<file path="src/rtl/uart_program_loader_pkg.sv">
// rtl/uart_program_loader_pkg.sv - shared types, constants and helpers for the UART program loader
package uart_program_loader_pkg;

  typedef enum logic [1:0] {
    ST_IDLE     = 2'd0,
    ST_LOAD     = 2'd1,
    ST_CHECK    = 2'd2,
    ST_HOLD_ERR = 2'd3
  } ld_state_e;

  typedef enum logic [1:0] {
    RX_IDLE  = 2'd0,
    RX_START = 2'd1,
    RX_DATA  = 2'd2,
    RX_STOP  = 2'd3
  } rx_state_e;

  localparam logic [7:0] SYNC_BYTE_DEFAULT = 8'hA5;

  function automatic int unsigned clks_per_bit(input int unsigned clk_hz, input int unsigned baud);
    return clk_hz / baud;
  endfunction

endpackage

</file>
<file path="src/rtl/uart_program_loader_uart_rx.sv">
// rtl/uart_program_loader_uart_rx.sv - 8N1 UART receiver with input synchroniser
// Emits one-cycle byte_valid on a good stop bit, one-cycle frame_err otherwise.
module uart_rx
  import uart_program_loader_pkg::*;
#(
  parameter int unsigned CLK_HZ = 100000000,
  parameter int unsigned BAUD   = 115200
) (
  input  logic       clk,
  input  logic       rst,
  input  logic       rx,
  output logic [7:0] byte_data,
  output logic       byte_valid,
  output logic       frame_err
);

  localparam int unsigned CPB   = clks_per_bit(CLK_HZ, BAUD);
  localparam int unsigned HALF  = CPB / 2;
  localparam int          CNT_W = $clog2(CPB + 1);

  logic            sync1_q, sync2_q;
  rx_state_e       st_q, st_d;
  logic [CNT_W-1:0] cnt_q, cnt_d;
  logic [2:0]      bit_q, bit_d;
  logic [7:0]      shift_q, shift_d;
  logic            valid_q, valid_d;
  logic            ferr_q, ferr_d;

  always_ff @(posedge clk or posedge rst) begin
    if (rst) begin
      sync1_q <= 1'b1;
      sync2_q <= 1'b1;
      st_q    <= RX_IDLE;
      cnt_q   <= '0;
      bit_q   <= '0;
      shift_q <= '0;
      valid_q <= 1'b0;
      ferr_q  <= 1'b0;
    end else begin
      sync1_q <= rx;
      sync2_q <= sync1_q;
      st_q    <= st_d;
      cnt_q   <= cnt_d;
      bit_q   <= bit_d;
      shift_q <= shift_d;
      valid_q <= valid_d;
      ferr_q  <= ferr_d;
    end
  end

  // Mid-start re-sample rejects glitches shorter than half a bit.
  always_comb begin
    st_d    = st_q;
    cnt_d   = cnt_q;
    bit_d   = bit_q;
    shift_d = shift_q;
    valid_d = 1'b0;
    ferr_d  = 1'b0;
    case (st_q)
      RX_IDLE: begin
        if (!sync2_q) begin
          st_d  = RX_START;
          cnt_d = '0;
        end
      end
      RX_START: begin
        if (cnt_q == CNT_W'(HALF - 1)) begin
          cnt_d = '0;
          bit_d = '0;
          st_d  = sync2_q ? RX_IDLE : RX_DATA;
        end else begin
          cnt_d = cnt_q + 1'b1;
        end
      end
      RX_DATA: begin
        if (cnt_q == CNT_W'(CPB - 1)) begin
          cnt_d   = '0;
          shift_d = {sync2_q, shift_q[7:1]};
          bit_d   = bit_q + 1'b1;
          if (bit_q == 3'd7) st_d = RX_STOP;
        end else begin
          cnt_d = cnt_q + 1'b1;
        end
      end
      RX_STOP: begin
        if (cnt_q == CNT_W'(CPB - 1)) begin
          cnt_d   = '0;
          st_d    = RX_IDLE;
          valid_d = sync2_q;
          ferr_d  = !sync2_q;
        end else begin
          cnt_d = cnt_q + 1'b1;
        end
      end
      default: st_d = RX_IDLE;
    endcase
  end

  assign byte_data  = shift_q;
  assign byte_valid = valid_q;
  assign frame_err  = ferr_q;

endmodule

</file>
<file path="src/rtl/uart_program_loader.sv">
// rtl/uart_program_loader.sv - UART program loader: sync byte then RAM_DEPTH bytes into CPU RAM
// Optional trailing checksum byte enabled by UART_LOADER_CHECKSUM_EN.
module uart_program_loader
  import uart_program_loader_pkg::*;
#(
  parameter int unsigned CLK_HZ       = 100000000,
  parameter int unsigned BAUD         = 115200,
  parameter int unsigned ADDR_W       = 4,
  parameter int unsigned RAM_DEPTH    = 16,
  parameter logic [7:0]  SYNC_BYTE    = SYNC_BYTE_DEFAULT,
  parameter int unsigned TIMEOUT_BITS = 40
) (
  input  logic              clk,
  input  logic              rst,
  input  logic              rx,
  output logic [ADDR_W-1:0] prog_addr,
  output logic [7:0]        prog_data,
  output logic              prog_we,
  output logic              cpu_hold,
  output logic              load_done,
  output logic              load_err,
  output logic              busy
);

  localparam int unsigned GAP_LIMIT = TIMEOUT_BITS * clks_per_bit(CLK_HZ, BAUD);
  localparam int          GAP_W     = $clog2(GAP_LIMIT + 1);
  localparam int          CNT_W     = ADDR_W + 1;

  logic [7:0] rx_data;
  logic       rx_valid;
  logic       rx_ferr;

  uart_rx #(
    .CLK_HZ (CLK_HZ),
    .BAUD   (BAUD)
  ) u_rx (
    .clk        (clk),
    .rst        (rst),
    .rx         (rx),
    .byte_data  (rx_data),
    .byte_valid (rx_valid),
    .frame_err  (rx_ferr)
  );

  ld_state_e         state_q, state_d;
  logic [CNT_W-1:0]  addr_cnt_q, addr_cnt_d;
  logic [GAP_W-1:0]  gap_q, gap_d;
  logic [ADDR_W-1:0] prog_addr_q, prog_addr_d;
  logic [7:0]        prog_data_q, prog_data_d;
  logic              prog_we_q, prog_we_d;
  logic              load_done_q, load_done_d;
  logic              load_err_q, load_err_d;
  logic              cpu_hold_q, cpu_hold_d;
`ifdef UART_LOADER_CHECKSUM_EN
  logic [7:0]        sum_q, sum_d;
  logic              sum_ok;
  assign sum_ok = (8'(sum_q + rx_data) == 8'h00);
`endif

  logic             is_sync;
  logic             gap_expired;
  logic [CNT_W-1:0] addr_next;
  logic             image_full;

  assign is_sync     = rx_valid && (rx_data == SYNC_BYTE);
  assign gap_expired = (gap_q == GAP_W'(GAP_LIMIT - 1));
  assign addr_next   = addr_cnt_q + 1'b1;
  assign image_full  = (addr_next == CNT_W'(RAM_DEPTH));

  always_ff @(posedge clk or posedge rst) begin
    if (rst) begin
      state_q     <= ST_IDLE;
      addr_cnt_q  <= '0;
      gap_q       <= '0;
      prog_addr_q <= '0;
      prog_data_q <= '0;
      prog_we_q   <= 1'b0;
      load_done_q <= 1'b0;
      load_err_q  <= 1'b0;
      cpu_hold_q  <= 1'b0;
`ifdef UART_LOADER_CHECKSUM_EN
      sum_q       <= '0;
`endif
    end else begin
      state_q     <= state_d;
      addr_cnt_q  <= addr_cnt_d;
      gap_q       <= gap_d;
      prog_addr_q <= prog_addr_d;
      prog_data_q <= prog_data_d;
      prog_we_q   <= prog_we_d;
      load_done_q <= load_done_d;
      load_err_q  <= load_err_d;
      cpu_hold_q  <= cpu_hold_d;
`ifdef UART_LOADER_CHECKSUM_EN
      sum_q       <= sum_d;
`endif
    end
  end

  // A sync byte is ordinary data once inside LOAD; only IDLE and HOLD_ERR treat it as a restart.
  always_comb begin
    state_d    = state_q;
    addr_cnt_d = addr_cnt_q;
    gap_d      = gap_q;
`ifdef UART_LOADER_CHECKSUM_EN
    sum_d      = sum_q;
`endif
    case (state_q)
      ST_IDLE, ST_HOLD_ERR: begin
        if (is_sync) begin
          state_d    = ST_LOAD;
          addr_cnt_d = '0;
          gap_d      = '0;
`ifdef UART_LOADER_CHECKSUM_EN
          sum_d      = '0;
`endif
        end
      end
      ST_LOAD: begin
        if (rx_valid) begin
          gap_d      = '0;
          addr_cnt_d = addr_next;
`ifdef UART_LOADER_CHECKSUM_EN
          sum_d      = sum_q + rx_data;
          if (image_full) state_d = ST_CHECK;
`else
          if (image_full) state_d = ST_IDLE;
`endif
        end else if (rx_ferr || gap_expired) begin
          state_d = ST_HOLD_ERR;
        end else begin
          gap_d = gap_q + 1'b1;
        end
      end
`ifdef UART_LOADER_CHECKSUM_EN
      ST_CHECK: begin
        if (rx_valid) begin
          state_d = sum_ok ? ST_IDLE : ST_HOLD_ERR;
        end else if (rx_ferr || gap_expired) begin
          state_d = ST_HOLD_ERR;
        end else begin
          gap_d = gap_q + 1'b1;
        end
      end
`endif
      default: state_d = ST_IDLE;
    endcase
  end

  // cpu_hold covers both the current and next state so it falls one cycle after load_done.
  always_comb begin
    prog_we_d   = 1'b0;
    load_done_d = 1'b0;
    prog_addr_d = prog_addr_q;
    prog_data_d = prog_data_q;
    load_err_d  = load_err_q;
    cpu_hold_d  = (state_d != ST_IDLE) || (state_q != ST_IDLE);
    if (state_q == ST_LOAD && rx_valid) begin
      prog_we_d   = 1'b1;
      prog_addr_d = addr_cnt_q[ADDR_W-1:0];
      prog_data_d = rx_data;
`ifndef UART_LOADER_CHECKSUM_EN
      load_done_d = image_full;
`endif
    end
`ifdef UART_LOADER_CHECKSUM_EN
    if (state_q == ST_CHECK && state_d == ST_IDLE) load_done_d = 1'b1;
`endif
    if (state_q != ST_HOLD_ERR && state_d == ST_HOLD_ERR) load_err_d = 1'b1;
    if (state_q != ST_LOAD && state_d == ST_LOAD) load_err_d = 1'b0;
  end

  assign prog_addr = prog_addr_q;
  assign prog_data = prog_data_q;
  assign prog_we   = prog_we_q;
  assign load_done = load_done_q;
  assign load_err  = load_err_q;
  assign cpu_hold  = cpu_hold_q;
  assign busy      = (state_q != ST_IDLE);

endmodule

</file>
<file path="config.mk">
export PLATFORM = ihp-sg13g2
export DESIGN_NAME = uart_program_loader
export DESIGN_NICKNAME = d
export VERILOG_FILES = /design/src/rtl/uart_program_loader_pkg.sv /design/src/rtl/uart_program_loader_uart_rx.sv /design/src/rtl/uart_program_loader.sv
export SDC_FILE = /design/constraint.sdc
export NUM_CORES = 1
export LEC_CHECK = 0
export BUFFER_PORTS_ARGS = -buffer_cell sg13g2_buf_4
export CAP_MARGIN = 20
export CORE_MARGIN = 24
export CORE_UTILIZATION = 55
export CTS_BUF_LIST = sg13g2_buf_4
export CTS_CLUSTER_DIAMETER = 100
export DETAILED_ROUTE_END_ITERATION = 10
export GPL_ROUTABILITY_DRIVEN = 0
export PLACE_DENSITY_LB_ADDON = 0.1
export RECOVER_POWER = 25
export REMOVE_ABC_BUFFERS = 1
export SLEW_MARGIN = 5
export SYNTH_ARGS = -nofsm -noshare
export SYNTH_HDL_FRONTEND = slang
export SYNTH_HIERARCHICAL = 1
export SYNTH_SLANG_ARGS = --single-unit
</file>
<file path="constraint.sdc">
create_clock -name clk -period 1.2 [get_ports clk]
set_input_delay 0.12 -clock clk [delete_from_list [all_inputs] [get_ports clk]]
set_output_delay 0.12 -clock clk [all_outputs]
set_load 0.01 [all_outputs]
</file>
Word-level counts from Yosys, hierarchy flattened
Cells that the tools add are included.
{"block": "classes", "n_mux": 34, "n_addsub": 4, "eq_ne": 23, "n_reduce_logical": 21}
{"operator": "$mux W16", "count": 3}
{"operator": "$pmux W16 S2", "count": 1}
{"operator": "$mux W10", "count": 3}
{"operator": "$pmux W10 S3", "count": 1}
{"operator": "$mux W2", "count": 10}
{"operator": "$add A16 B1 Y16 const B", "count": 1}
{"operator": "$eq A16 B16 Y1 const B", "count": 1}
{"operator": "$ne A2 B1 Y1 const B", "count": 6}
{"operator": "$add A10 B1 Y10 const B", "count": 1}
{"operator": "$eq A10 B10 Y1 const B", "count": 1}
{"operator": "$eq A10 B9 Y1 const B", "count": 1}
{"operator": "$mux W5", "count": 2}
{"operator": "$pmux W5 S2", "count": 1}
{"operator": "$reduce_bool A2 Y1", "count": 5}
{"operator": "$reduce_and A3 Y1", "count": 3}
{"operator": "$eq A2 B2 Y1 const B", "count": 4}
{"operator": "$eq A8 B8 Y1 const B", "count": 1}
{"operator": "$mux W1", "count": 8}
{"operator": "$pmux W2 S4", "count": 1}
{"operator": "$eq A2 B1 Y1 const B", "count": 3}
{"operator": "$mux W3", "count": 2}
{"operator": "$ne A2 B2 Y1 const B", "count": 3}
{"operator": "$pmux W3 S2", "count": 1}
{"operator": "$add A5 B1 Y5 const B", "count": 1}
{"operator": "12 further kinds", "count": 18}
{"block": "word_totals", "output_inout_bits": 17, "in_bits": 3, "reg_bits": 66, "wordCells": 99}

Logic depth before layout (Yosys ltp)
Gate-level depths: netlist of the first run.
{"block": "depth", "word_depth": 9, "mapped_depth": 7, "ltp_nobuf": 5}

Cells and area by module
The synthesis of the first run kept the hierarchy.
{"mod": "uart_program_loader", "area_each_um2": 3476.3, "cells_per_inst": 197, "n_inst": 1, "seq_area_each_um2": 1910.6}
{"mod": "uart_rx", "area_each_um2": 2420.3, "cells_per_inst": 129, "n_inst": 1, "seq_area_each_um2": 1322.7}

Worst setup path after synthesis of the first run
No wires, ideal clock.
{"block": "synth_path", "path_type": "flip-flop to flip-flop", "startpoint": "reg gap_q[7]", "endpoint": "reg gap_q[0]", "setup_ps": 128, "stages_incl_launch_ff": 6, "setup_slack_ps": 30, "t_arrival_ps": 1042, "synth_period_minus_slack_ps": 1170, "path_cell_list": "dfrbpq_1 and4_2 nand4_1 o21ai_1 a21oi_1 o21ai_1"}
{"block": "synth_via", "elab_chain_len": 4}
{"item": "from (decl)", "line_no": "uart_program_loader.sv:47", "source": "logic [GAP_W-1:0] gap_q, gap_d;"}
{"item": "from (signal assigned)", "line_no": "uart_program_loader.sv:87", "source": "gap_q <= gap_d;"}
{"item": "$eq A16 B16 Y1", "line_no": "uart_program_loader.sv:66", "source": "assign gap_expired = (gap_q == GAP_W'(GAP_LIMIT - 1));"}
{"item": "$logic_or A1 B1 Y1", "line_no": "uart_program_loader.sv:129", "source": "end else if (rx_ferr || gap_expired) begin"}
{"item": "$ne A3 B2 Y1 (no source line)"}
{"item": "$reduce_and A3 Y1 (no source line)"}
Every way passes these cells.
A chain may end at the register's enable or synchronous reset.

Worst setup path in the final report of the first run
{"block": "layout_path", "startpoint": "reg gap_q[2]", "endpoint": "reg gap_q[10]"}
{"block": "layout_via", "elab_chain_len": 4}
{"item": "$add A16 B1 Y16 / $eq A16 B16 Y1 (equally long branches)", "line_no": "uart_program_loader.sv:132, uart_program_loader.sv:66"}
{"item": "$mux W16 / $logic_or A1 B1 Y1 (equally long branches)", "line_no": "uart_program_loader.sv:129"}
{"item": "$mux W16 / $ne A3 B2 Y1 (equally long branches)"}
{"item": "$pmux W16 S2 / $reduce_and A3 Y1 (equally long branches)"}
Several ways; a longest one is shown, not always the timed one. The select of a mux whose other input is x is not followed.

==> run summary, run 1 <==
Status - complete, but fails checks
Failing checks - fanout limit
Die W - 152 µm
Die Span Y - 152 µm
Setup violations, final - 0
CTS Buf Count - 17
CP max FO - 5
Critical path class - flop to flop
Starting Density - 0.581
Clock skew - 0.00710 ns
Hold Crit Class - flop to flop
Yosys warnings - 4
DRC viols - 0
Post-synthesis sequential area ratio - 0.548
GRT overflow - 0
Detailed-route wire length per cell - 22.4 µm
Commonest non-fill, non-tap cell in the layout - dfrbpq_1
RSZ-0062 raised after global routing - yes
Final std cells w/o fill - 425
Core Region - 0.0101 mm²
Fin. max-slew vios - 0
H-tree levels - 4
Final hold vios - 0
Power Dens Cells - 653 mW/mm²
Period utilisation layout - 0.967
Worst-Skew Late Latency - 0.28 ns
Tot Pwr - 4.53 mW
CP required - 1.37 ns
Root cell of the clock tree - buf_4
Iteration-0 DRC Markers - 210
Final core utilization - 0.684
Worst Setup End Kind - flop
Vias - 2674
Port Buffers - 19
Total Routed Length - 9.54 mm
Cell area after synthesis - 0.00590 mm²
Layout cell share with drive strength beyond 1 - 0.162
Worst hold margin - 0.196 ns
Via density - 6.29
Initial DRT Pass Iterations - 4
Dpl cells - 381
VDD IR max - 4.65 mV
Mapped Avg Cell Area - 18.1 µm²
Post-DP HPWL - 7.11 mm
Syn-to-layout area delta - 17.6%
MaxCap Viol Count - 0
Critical Path AT - 1.33 ns
GRT Total Usage - 0.0579
Flops & latches, synth - 66
Vias in the first global route - 2570
Routed Antenna Nets - 0
Io pins - 20
# rows - 26
Bufs on Longest Clock Path - 2
Rel. slew slack - 0.907
Die Area - 0.0230 mm²
Clk slew on worst S/H paths - 0.04 ns
N_diodes - 0
CTS tree - built
Measured slew at the worst slew-check pin - 0.232 ns
Flop-to-flop setup slack - 0.04 ns
Final min period - 1.16 ns
LEAKAGE - 241 nW
Initial antenna violation count - 0
First-pass GRT wire length - 15.5 mm
Tap cell count - 0
Worst setup SP type - flop
Cells after synthesis - 326
Pins over their fanout limit - 1
Most frequent cells in the layout - 62 x dfrbpq_1, 46 x buf_1, 35 x buf_4, 34 x o21ai_1, 32 x inv_1
Achievable Freq - 861 MHz
CTS sink count - 66
Largest net degree at the start of global routing - 17
Nets - 416
TNS Setup - 0 ns
Netlist cell types - 36
==> flip-flops by register name (all words and copies together), names as in the netlist, 2 cells and up <==
register        count
prog_data           8
addr_cnt_q          5
u_rx/bit_q          3
u_rx/st_q           2
prog_addr           4
u_rx/cnt_q         10
u_rx/byte_data      8
gap_q              16
state_q             2
==> cell type report <==
cell class,instances,area (µm²)
inverter,18,98.0
clock inverter,14,76.2
clock buffer,17,247
fill,470,3210
multi-input combinational,235,2550
sequential,66,3240
timing repair buffer,75,722
==> path summary, 6_finish.rpt <==
| check | from | endpoint | cells after the start |
|---|---|---|---|
| worst max-delay path | gap_q[2] | gap_q[10] | 6 |
| worst min-delay path | u_rx/sync1_q | u_rx/sync2_q | 0 |
| worst max register to register | gap_q[2] | gap_q[10] | 6 |
| worst min register to register | u_rx/sync1_q | u_rx/sync2_q | 0 |
| max in group asynchronous | rst | prog_data[5] | 3 |
| min in group asynchronous | rst | u_rx/bit_q[0] | 2 |
==> cells in the mapped netlist <==
master | instances | share of area
and2_1 | 7 | 0.011
nand3_1 | 19 | 0.029
nor3_1 | 10 | 0.015
buf_2 | 3 | 0.0046
xnor2_1 | 4 | 0.0098
xor2_1 | 6 | 0.015
dfrbpq_1 | 66 | 0.55
a21oi_1 | 19 | 0.029
buf_1 | 4 | 0.0049
or4_1 | 2 | 0.0049
a21o_1 | 6 | 0.013
a221oi_1 | 2 | 0.0049
nor4_1 | 5 | 0.0092
nor2_1 | 17 | 0.021
nor2b_1 | 3 | 0.0046
nand2b_2 | 1 | 0.0025
nand4_1 | 11 | 0.020
o21ai_1 | 34 | 0.052
nand3b_1 | 6 | 0.013
or2_2 | 1 | 0.0018
nand2_2 | 1 | 0.0018
nand2b_1 | 7 | 0.011
and4_1 | 1 | 0.0025
mux2_1 | 20 | 0.062
nor4_2 | 4 | 0.015
a21oi_2 | 1 | 0.0025
and3_1 | 3 | 0.0065
nor3_2 | 1 | 0.0028
or3_1 | 1 | 0.0022
inv_1 | 18 | 0.017
nor2_2 | 4 | 0.0074
or3_2 | 1 | 0.0025
a22oi_1 | 6 | 0.011
and4_2 | 1 | 0.0028
nand2_1 | 25 | 0.031
or2_1 | 6 | 0.0092
==> report_power, final <==
| part | total [mW] | switching (mW) | internal [mW] |
|---|---|---|---|
| Sequential | 3.18 | 0.0795 | 3.11 |
| Clock | 1.08 | 0.527 | 0.549 |
| Combinational | 0.266 | 0.141 | 0.125 |
| Total | 4.53 | 0.748 | 3.78 |
==> metal layers <==
metal	GRT usage	wire length (µm)	up-vias
Metal3	0.0862	3950	70
Metal5	0	0	-
Metal4	0	277	0
Metal2	0.153	5310	1197
Metal1	-	-	1407
==> kinds of logic (layout without fill, tap and decap cells) <==
group | after synthesis | count (layout) | share of synthesized area
AO/OA/AOI/OAI | 68 | 68 | 0.113
XOR/XNOR | 10 | 10 | 0.0246
buffers and inverters | 25 | 124 | 0.0262
flip-flops | 66 | 66 | 0.548
multiplexers | 20 | 20 | 0.0615
AND/OR/NAND/NOR | 137 | 137 | 0.226
==> critical path, stage by stage, from the launching register on <==
cell and delay, ns:
dfrbpq_2 0.19, nand4_1 0.12, buf_2 0.12, nor4_2 0.21, nand3_1 0.16, a21o_1 0.14, a21o_1 0.10
==> what timing repair did <==
item	in CTS	in global routing
setup buffers	0	12
hold buffers	1	0
resized for setup	0	15
endpoints found under the setup margin	0	29
hold endpoints to repair	1	0
==> metrics by stage <==
stage | cell area, µm² | worst slack (ns)
after floorplan | 5840 | 0.0139
after global placement | 6440 | 0.0503
after detailed placement | 6440 | 0.0165
after CTS | 6780 | 0.0141
after global routing | 6940 | -0.0420
final | 6940 | 0.0392
Note: power is estimated with default switching activity, not from simulation.
==> inputs of run 2 (changes only) <==
Settings changed: PLACE_DENSITY set to 0.84, PLACE_DENSITY_LB_ADDON 0.1 to not set.
==> run summary, run 2 (synthesis results as in run 1) <==
Status - complete, but fails checks
Failing checks - fanout limit
Post-DP HPWL - 7.22 mm (+1.6%)
Largest register by flop count - gap_q
Share of power burned in combinational logic - 0.054 (-0.005)
Worst Setup End Kind - flop
# rows - 26 (unchanged)
Max reg flops - 16 (unchanged)
GRT overflow - 0 (unchanged)
Layout cell share with drive strength beyond 1 - 0.166 (+0.00351)
DRC viols - 0 (unchanged)
Critical Path AT - 1.31 ns (-0.02 ns)
Power Dens Cells - 662 mW/mm² (+1.4%)
Starting Density - 0.581 (unchanged)
Pre-CTS WS - 0.0150 ns (-0.00153 ns)
Largest net degree at the start of global routing - 17 (unchanged)
Delay-heaviest family, CP - compound AO/OA/AOI/OAI gates
Pins over their fanout limit - 1 (unchanged)
Achievable Freq - 868 MHz (+0.77%)
Metal4 wire len - 650 µm (+130%)
Crit-path max cell delay - 0.23 ns (+0.02 ns)
Setup slack after layout - 0.0481 ns (+0.00883 ns)
Final instance area - 0.00688 mm² (-0.78%)
Port Buffers - 19 (unchanged)
Commonest non-fill, non-tap cell in the layout - dfrbpq_1
Fin. max-slew vios - 0 (unchanged)
CTS tree - built
Top cell by count, worst path - o21ai_1
Switching power total - 781 µW (+4.5%)
LEAKAGE - 246 nW (+2.5%)
Crit-path cells - nor4_2, nand4_1, buf_2, o21ai_1, a21oi_1, o21ai_1
Core Region - 0.0101 mm² (unchanged)
CP required - 1.35 ns (-0.02 ns)
Io pins - 20 (unchanged)
Total Routed Length - 10.0 mm (+5.1%)
Vias - 2715 (+1.5%)
Most frequent cells in the layout - 63 x dfrbpq_1, 36 x buf_4, 35 x buf_1, 34 x o21ai_1, 32 x inv_1
Measured slew at the worst slew-check pin - 0.242 ns (+0.00948 ns)
Initial DRT Pass Iterations - 4 (unchanged)
Final hold vios - 0 (unchanged)
Vias in the first global route - 2724 (+6.0%)
Routed Antenna Nets - 0 (unchanged)
RSZ-0062 raised after global routing - yes
Final core utilization - 0.679 (-0.00537)
Iteration-0 DRC Markers - 318 (+51%)
TNS Setup - 0 ns (unchanged)
Slowest CP cell - dfrbpq_1
Worst setup SP type - flop
CTS sink count - 66 (unchanged)
Bufs on Longest Clock Path - 2 (unchanged)
Die Area - 0.0230 mm² (unchanged)
Clock power share - 0.243 (+0.005)
Die W - 152 µm (unchanged)
Largest regs - gap_q x16, u_rx/cnt_q x10
Wl on Metal2 - 5.34 mm (+0.68%)
Syn-to-layout area delta - 16.7%
N_diodes - 0 (unchanged)
DP Area - 0.00642 mm² (-0.34%)
Critical path class - flop to flop
Clock skew - 0.00597 ns (-0.00114 ns)
Switching Share - 0.172 (+0.00648)
Worst-Skew Late Latency - 0.28 ns (about the same)
CTS Buf Count - 17 (unchanged)
Internal Power - 3.77 mW (-0.19%)
Initial antenna violation count - 0 (unchanged)
First-pass GRT wire length - 16.6 mm (+6.8%)
VDD IR max - 7.09 mV (+53%)
Setup violations, final - 0 (unchanged)
Final min period - 1.15 ns (-0.00883 ns)
Period utilisation layout - 0.960 (-0.00736)
WL Metal3 - 4.02 mm (+1.8%)
Via density - 6.53 (+3.7%)
Detailed-route wire length per cell - 24.1 µm (+7.4%)
Die Span Y - 152 µm (unchanged)
GRT Total Usage - 0.0614 (+0.00356)
CP max FO - 5 (unchanged)
Clk slew on worst S/H paths - 0.04 ns (about the same)
Root cell of the clock tree - buf_4
MaxCap Viol Count - 0 (unchanged)
Hold Crit Class - flop to flop
H-tree levels - 4 (unchanged)
Rel. slew slack - 0.904 (-0.00378)
Worst hold margin - 0.201 ns (+0.00540 ns)
Crit path buf inv count - 1 (unchanged)
Sequential share of power - 0.702 (about the same)
Tap cell count - 0 (unchanged)
Nets - 407 (-2.2%)
==> run 2: cell types whose count changed in the layout (fill, tap and decap cells not counted) <==
| cell | previous run | this run |
|---|---|---|
| buf_1 | 46 | 35 |
| nand2_2 | 1 | 2 |
| dfrbpq_2 | 4 | 3 |
| buf_4 | 35 | 36 |
| dfrbpq_1 | 62 | 63 |
| nand2_1 | 25 | 24 |
| nor2b_1 | 3 | 2 |
| nor2_2 | 5 | 4 |
| nor2b_2 | 0 | 1 |
| a21oi_1 | 18 | 19 |
| dlygate4sd2_1 | 1 | 2 |
| a21oi_2 | 2 | 1 |
| nor2_1 | 16 | 17 |
==> run 2: path summary, 6_finish.rpt <==
check,startpoint,end,cells after the start,slack (ns)
worst max-delay path,gap_q[11],gap_q[3],6,0.05
worst min-delay path,u_rx/sync1_q,u_rx/sync2_q,0,0.20
worst max register to register,gap_q[11],gap_q[3],6,0.05
worst min register to register,u_rx/sync1_q,u_rx/sync2_q,0,0.20
max in group asynchronous,rst,prog_addr[3],3,0.58
min in group asynchronous,rst,u_rx/cnt_q[7],2,0.32
==> run 2: cell type report <==
type                    count  area (µm²)
clock buffers              17         247
clock inverters            14        76.2
fillers                   459        3260
inverters                  18        98.0
multi-input cells         235        2550
flip-flops and latches     66        3240
repair buffers             66         671
==> run 2: timing repair <==
item | 4_1_cts | 5_1_grt
pin swaps | 2 | 8
setup buffers | 1 | 5
resized for setup | 1 | 12
hold buffers | 1 | 0
endpoints found under the setup margin | 1 | 28
endpoints found under the hold margin | 1 | 0
==> run 2: power by group through the flow <==
stage | Sequential [mW] | Combinational [mW] | Clock, mW
2_1_floorplan | 3.21 | 0.187 | 0
3_3_place_gp | 3.23 | 0.233 | 0
3_5_place_dp | 3.23 | 0.240 | 0
4_1_cts | 3.19 | 0.247 | 1.13
5_1_grt | 3.21 | 0.280 | 1.24
6_report | 3.20 | 0.248 | 1.11
==> run 2: per-stage QoR <==
stage               instances  power (mW)
floorplan                 319        3.39
global placement          378        3.46
detailed placement        378        3.47
CTS                       411        4.58
global route              416        4.73
finish                    416        4.55
==> run 2: worst register-to-register path, stage by stage (launching register included) <==
cell	delay, ns
dfrbpq_1	0.23
nor4_2	0.17
nand4_1	0.16
buf_2	0.12
o21ai_1	0.14
a21oi_1	0.11
o21ai_1	0.10
==> run 2: layer usage <==
metal / vias to the layer above / GRT usage / share of wire
Metal2: 1214 / 0.166 / 0.53
Metal5: - / 0 / 0.00060
Metal3: 120 / 0.0874 / 0.40
Metal4: 2 / 0.00155 / 0.065
Metal1: 1379 / - / -
==> inputs of run 3 (changes only) <==
Settings changed: ABC_AREA set to 1.
==> run summary, run 3 <==
Status - complete, but fails checks
Failing checks - fanout limit, setup timing
Netlist cell types - 31 (-14%)
Metal4 wire len - 625 µm (-3.8%)
Detailed-route wire length per cell - 21.7 µm (-10%)
Hold path start - u_rx/sync1_q
Cells after synthesis - 359 (+10%)
Top post-synthesis cells by count - 66 x dfrbpq_1, 57 x nand2_1, 50 x nor2_1
Post-synthesis sequential area ratio - 0.560 (+0.0121)
GRT overflow - 0 (unchanged)
Power Dens Cells - 650 mW/mm² (-1.8%)
Yosys warnings - 4 (unchanged)
Worst setup SP type - flop
CP startpoint - gap_q[11]
Worst-Skew Late Latency - 0.29 ns (about the same)
Routed Antenna Nets - 0 (unchanged)
Die Area - 0.0226 mm² (-1.5%)
Final core utilization - 0.715 (+0.0362)
CP max FO - 4 (-1)
Achievable Freq - 726 MHz (-16%)
Yosys top cell by area - dfrbpq_1
GRT Total Usage - 0.0609 (-0.000520)
Initial DRT Pass Iterations - 4 (unchanged)
Cell area after synthesis - 0.00577 mm² (-2.2%)
Period utilisation layout - 1.15 (+0.188)
Syn-to-layout area delta - 24.5%
Initial antenna violation count - 0 (unchanged)
CTS sink count - 66 (unchanged)
Pins over their fanout limit - 1 (unchanged)
Layout cell share with drive strength beyond 1 - 0.256 (+0.0904)
DP Area - 0.00635 mm² (-0.99%)
Bufs on Longest Clock Path - 2 (unchanged)
WL Metal3 - 3.63 mm (-9.7%)
Reg2Reg Launch Point - gap_q[11]
Fin. max-slew vios - 0 (unchanged)
CP required - 1.34 ns (about the same)
Vias - 2769 (+2.0%)
Rel. slew slack - 0.907 (+0.00353)
H-tree levels - 4 (unchanged)
Setup violations, final - 20 (+20)
Most frequent cells in the layout - 57 x inv_1, 56 x buf_1, 54 x dfrbpq_1, 50 x nand2_1, 40 x nor2_1
Mapped Avg Cell Area - 16.1 µm² (-11%)
Critical Path AT - 1.52 ns (+0.21 ns)
Crit path buf inv count - 4 (+3)
Core Region - 0.0100 mm² (-0.93%)
Final instance area - 0.00718 mm² (+4.4%)
Iteration-0 DRC Markers - 205 (-36%)
Via density - 5.82 (-11%)
MaxCap Viol Count - 0 (unchanged)
Post-DP HPWL - 7.00 mm (-3.0%)
Total Routed Length - 10.3 mm (+3.0%)
Wl on Metal2 - 6.06 mm (+13%)
Hold Crit Class - flop to flop
Crit-path cells - nor2_1, nand2_1, nor2_2, nand2_1, nand2b_1, nand2_2, nand2_2, buf_1, nor2_2, buf_8, buf_16, buf_1, nor3_1
# rows - 26 (unchanged)
Top-area cell type share of the netlist area - 0.560 (+0.0121)
Max reg flops - 16 (unchanged)
Measured slew at the worst slew-check pin - 0.233 ns (-0.00886 ns)
Worst Setup End Kind - flop
Largest net degree at the start of global routing - 17 (unchanged)
Tap cell count - 0 (unchanged)
Largest register by flop count - gap_q
Clk slew on worst S/H paths - 0.04 ns (about the same)
Port Buffers - 19 (unchanged)
DRC viols - 0 (unchanged)
Flops & latches, synth - 66 (unchanged)
N_diodes - 0 (unchanged)
Slowest CP cell - dfrbpq_1
Final min period - 1.38 ns (+0.226 ns)
Top-count cell post-synth - dfrbpq_1
Synth top area cells - dfrbpq_1 56%, nand2_1 7.2%, nor2_1 6.3%
CTS tree - built
Commonest non-fill, non-tap cell in the layout - inv_1
Die W - 150 µm (-0.74%)
Die Span Y - 150 µm (-0.74%)
CTS Buf Count - 17 (unchanged)
Starting Density - 0.574 (-0.00718)
RSZ-0062 raised after global routing - yes
First-pass GRT wire length - 15.4 mm (-7.0%)
Pre-CTS WS - -0.0621 ns (-0.0771 ns)
Final hold vios - 0 (unchanged)
LEAKAGE - 226 nW (-8.1%)
Root cell of the clock tree - buf_4
Largest regs - gap_q x16, u_rx/cnt_q x10
Critical path class - flop to flop
Crit-path max cell delay - 0.23 ns (about the same)
VDD IR max - 7.19 mV (+1.4%)
Setup slack after layout - -0.178 ns (-0.226 ns)
Io pins - 20 (unchanged)
Nets - 467 (+15%)
Ys flop type - dfrbpq_1
Vias in the first global route - 2597 (-4.7%)
Clock skew - 0.00917 ns (+0.00321 ns)
Delay-heaviest family, CP - simple AND/OR/NAND/NOR gates
[run 3: cell count changes in the layout (fill, tap and decap cells not counted), sizes merged, moves of 12 or more]
cell	delta
buf	+23
inv	+33
mux2	-12
nand2	+38
nor2	+34
nor3	+13
o21ai	-16
[run 3: per-stage QoR]
step	setup TNS (ns)	hold WS, ns	power (mW)	std cells
2_1_floorplan	-0.142	0.171	3.46	356
3_3_place_gp	0	0.188	3.58	418
3_5_place_dp	-0.188	0.189	3.60	418
4_1_cts	-0.184	0.102	4.68	458
5_1_grt	-3.18	0.211	4.85	476
6_report	-1.61	0.201	4.66	476
[run 3: final cells by class]
class	count	area, µm²
clock buffer	17	247
multi-input combinational	239	2340
fill	450	2870
inverter	51	307
timing repair buffer	89	958
sequential	66	3260
clock inverter	14	76.2
[run 3: worst paths after layout]
| check | endpoint | slack [ns] | depth (start not counted) |
|---|---|---|---|
| worst min register to register | u_rx/sync2_q | 0.20 | 0 |
| worst min-delay path | u_rx/sync2_q | 0.20 | 0 |
| worst max-delay path | gap_q[12] | -0.18 | 13 |
| worst max register to register | gap_q[12] | -0.18 | 13 |
| min in group asynchronous | u_rx/st_q[0] | 0.26 | 2 |
| max in group asynchronous | gap_q[14] | 0.37 | 4 |
[run 3: kinds of logic after synthesis]
group                  synth area share
XOR/XNOR                        0.00503
buffers and inverters            0.0607
flip-flops                        0.560
AND/OR/NAND/NOR                   0.284
multiplexers                     0.0252
AO/OA/AOI/OAI                    0.0651
[run 3: report_power, final]
group	switching, mW	internal, mW	total [mW]
Sequential	0.0626	3.09	3.16
Combinational	0.280	0.143	0.423
Clock	0.537	0.550	1.09
Total	0.879	3.79	4.66
[run 3: what timing repair did]
item	4_1_cts	5_1_grt
pin swaps	3	13
setup endpoints to repair	15	36
hold endpoints to repair	1	0
gates resized for setup	14	47
hold buffers	1	0
setup buffers	8	20
[run 3: routing by layer]
metal   share of wire  track usage  vias to the layer above
Metal5              0            0                        -
Metal4          0.061      0.00185                        0
Metal3           0.35       0.0851                      112
Metal2           0.59        0.167                     1222
Metal1              -            -                     1435
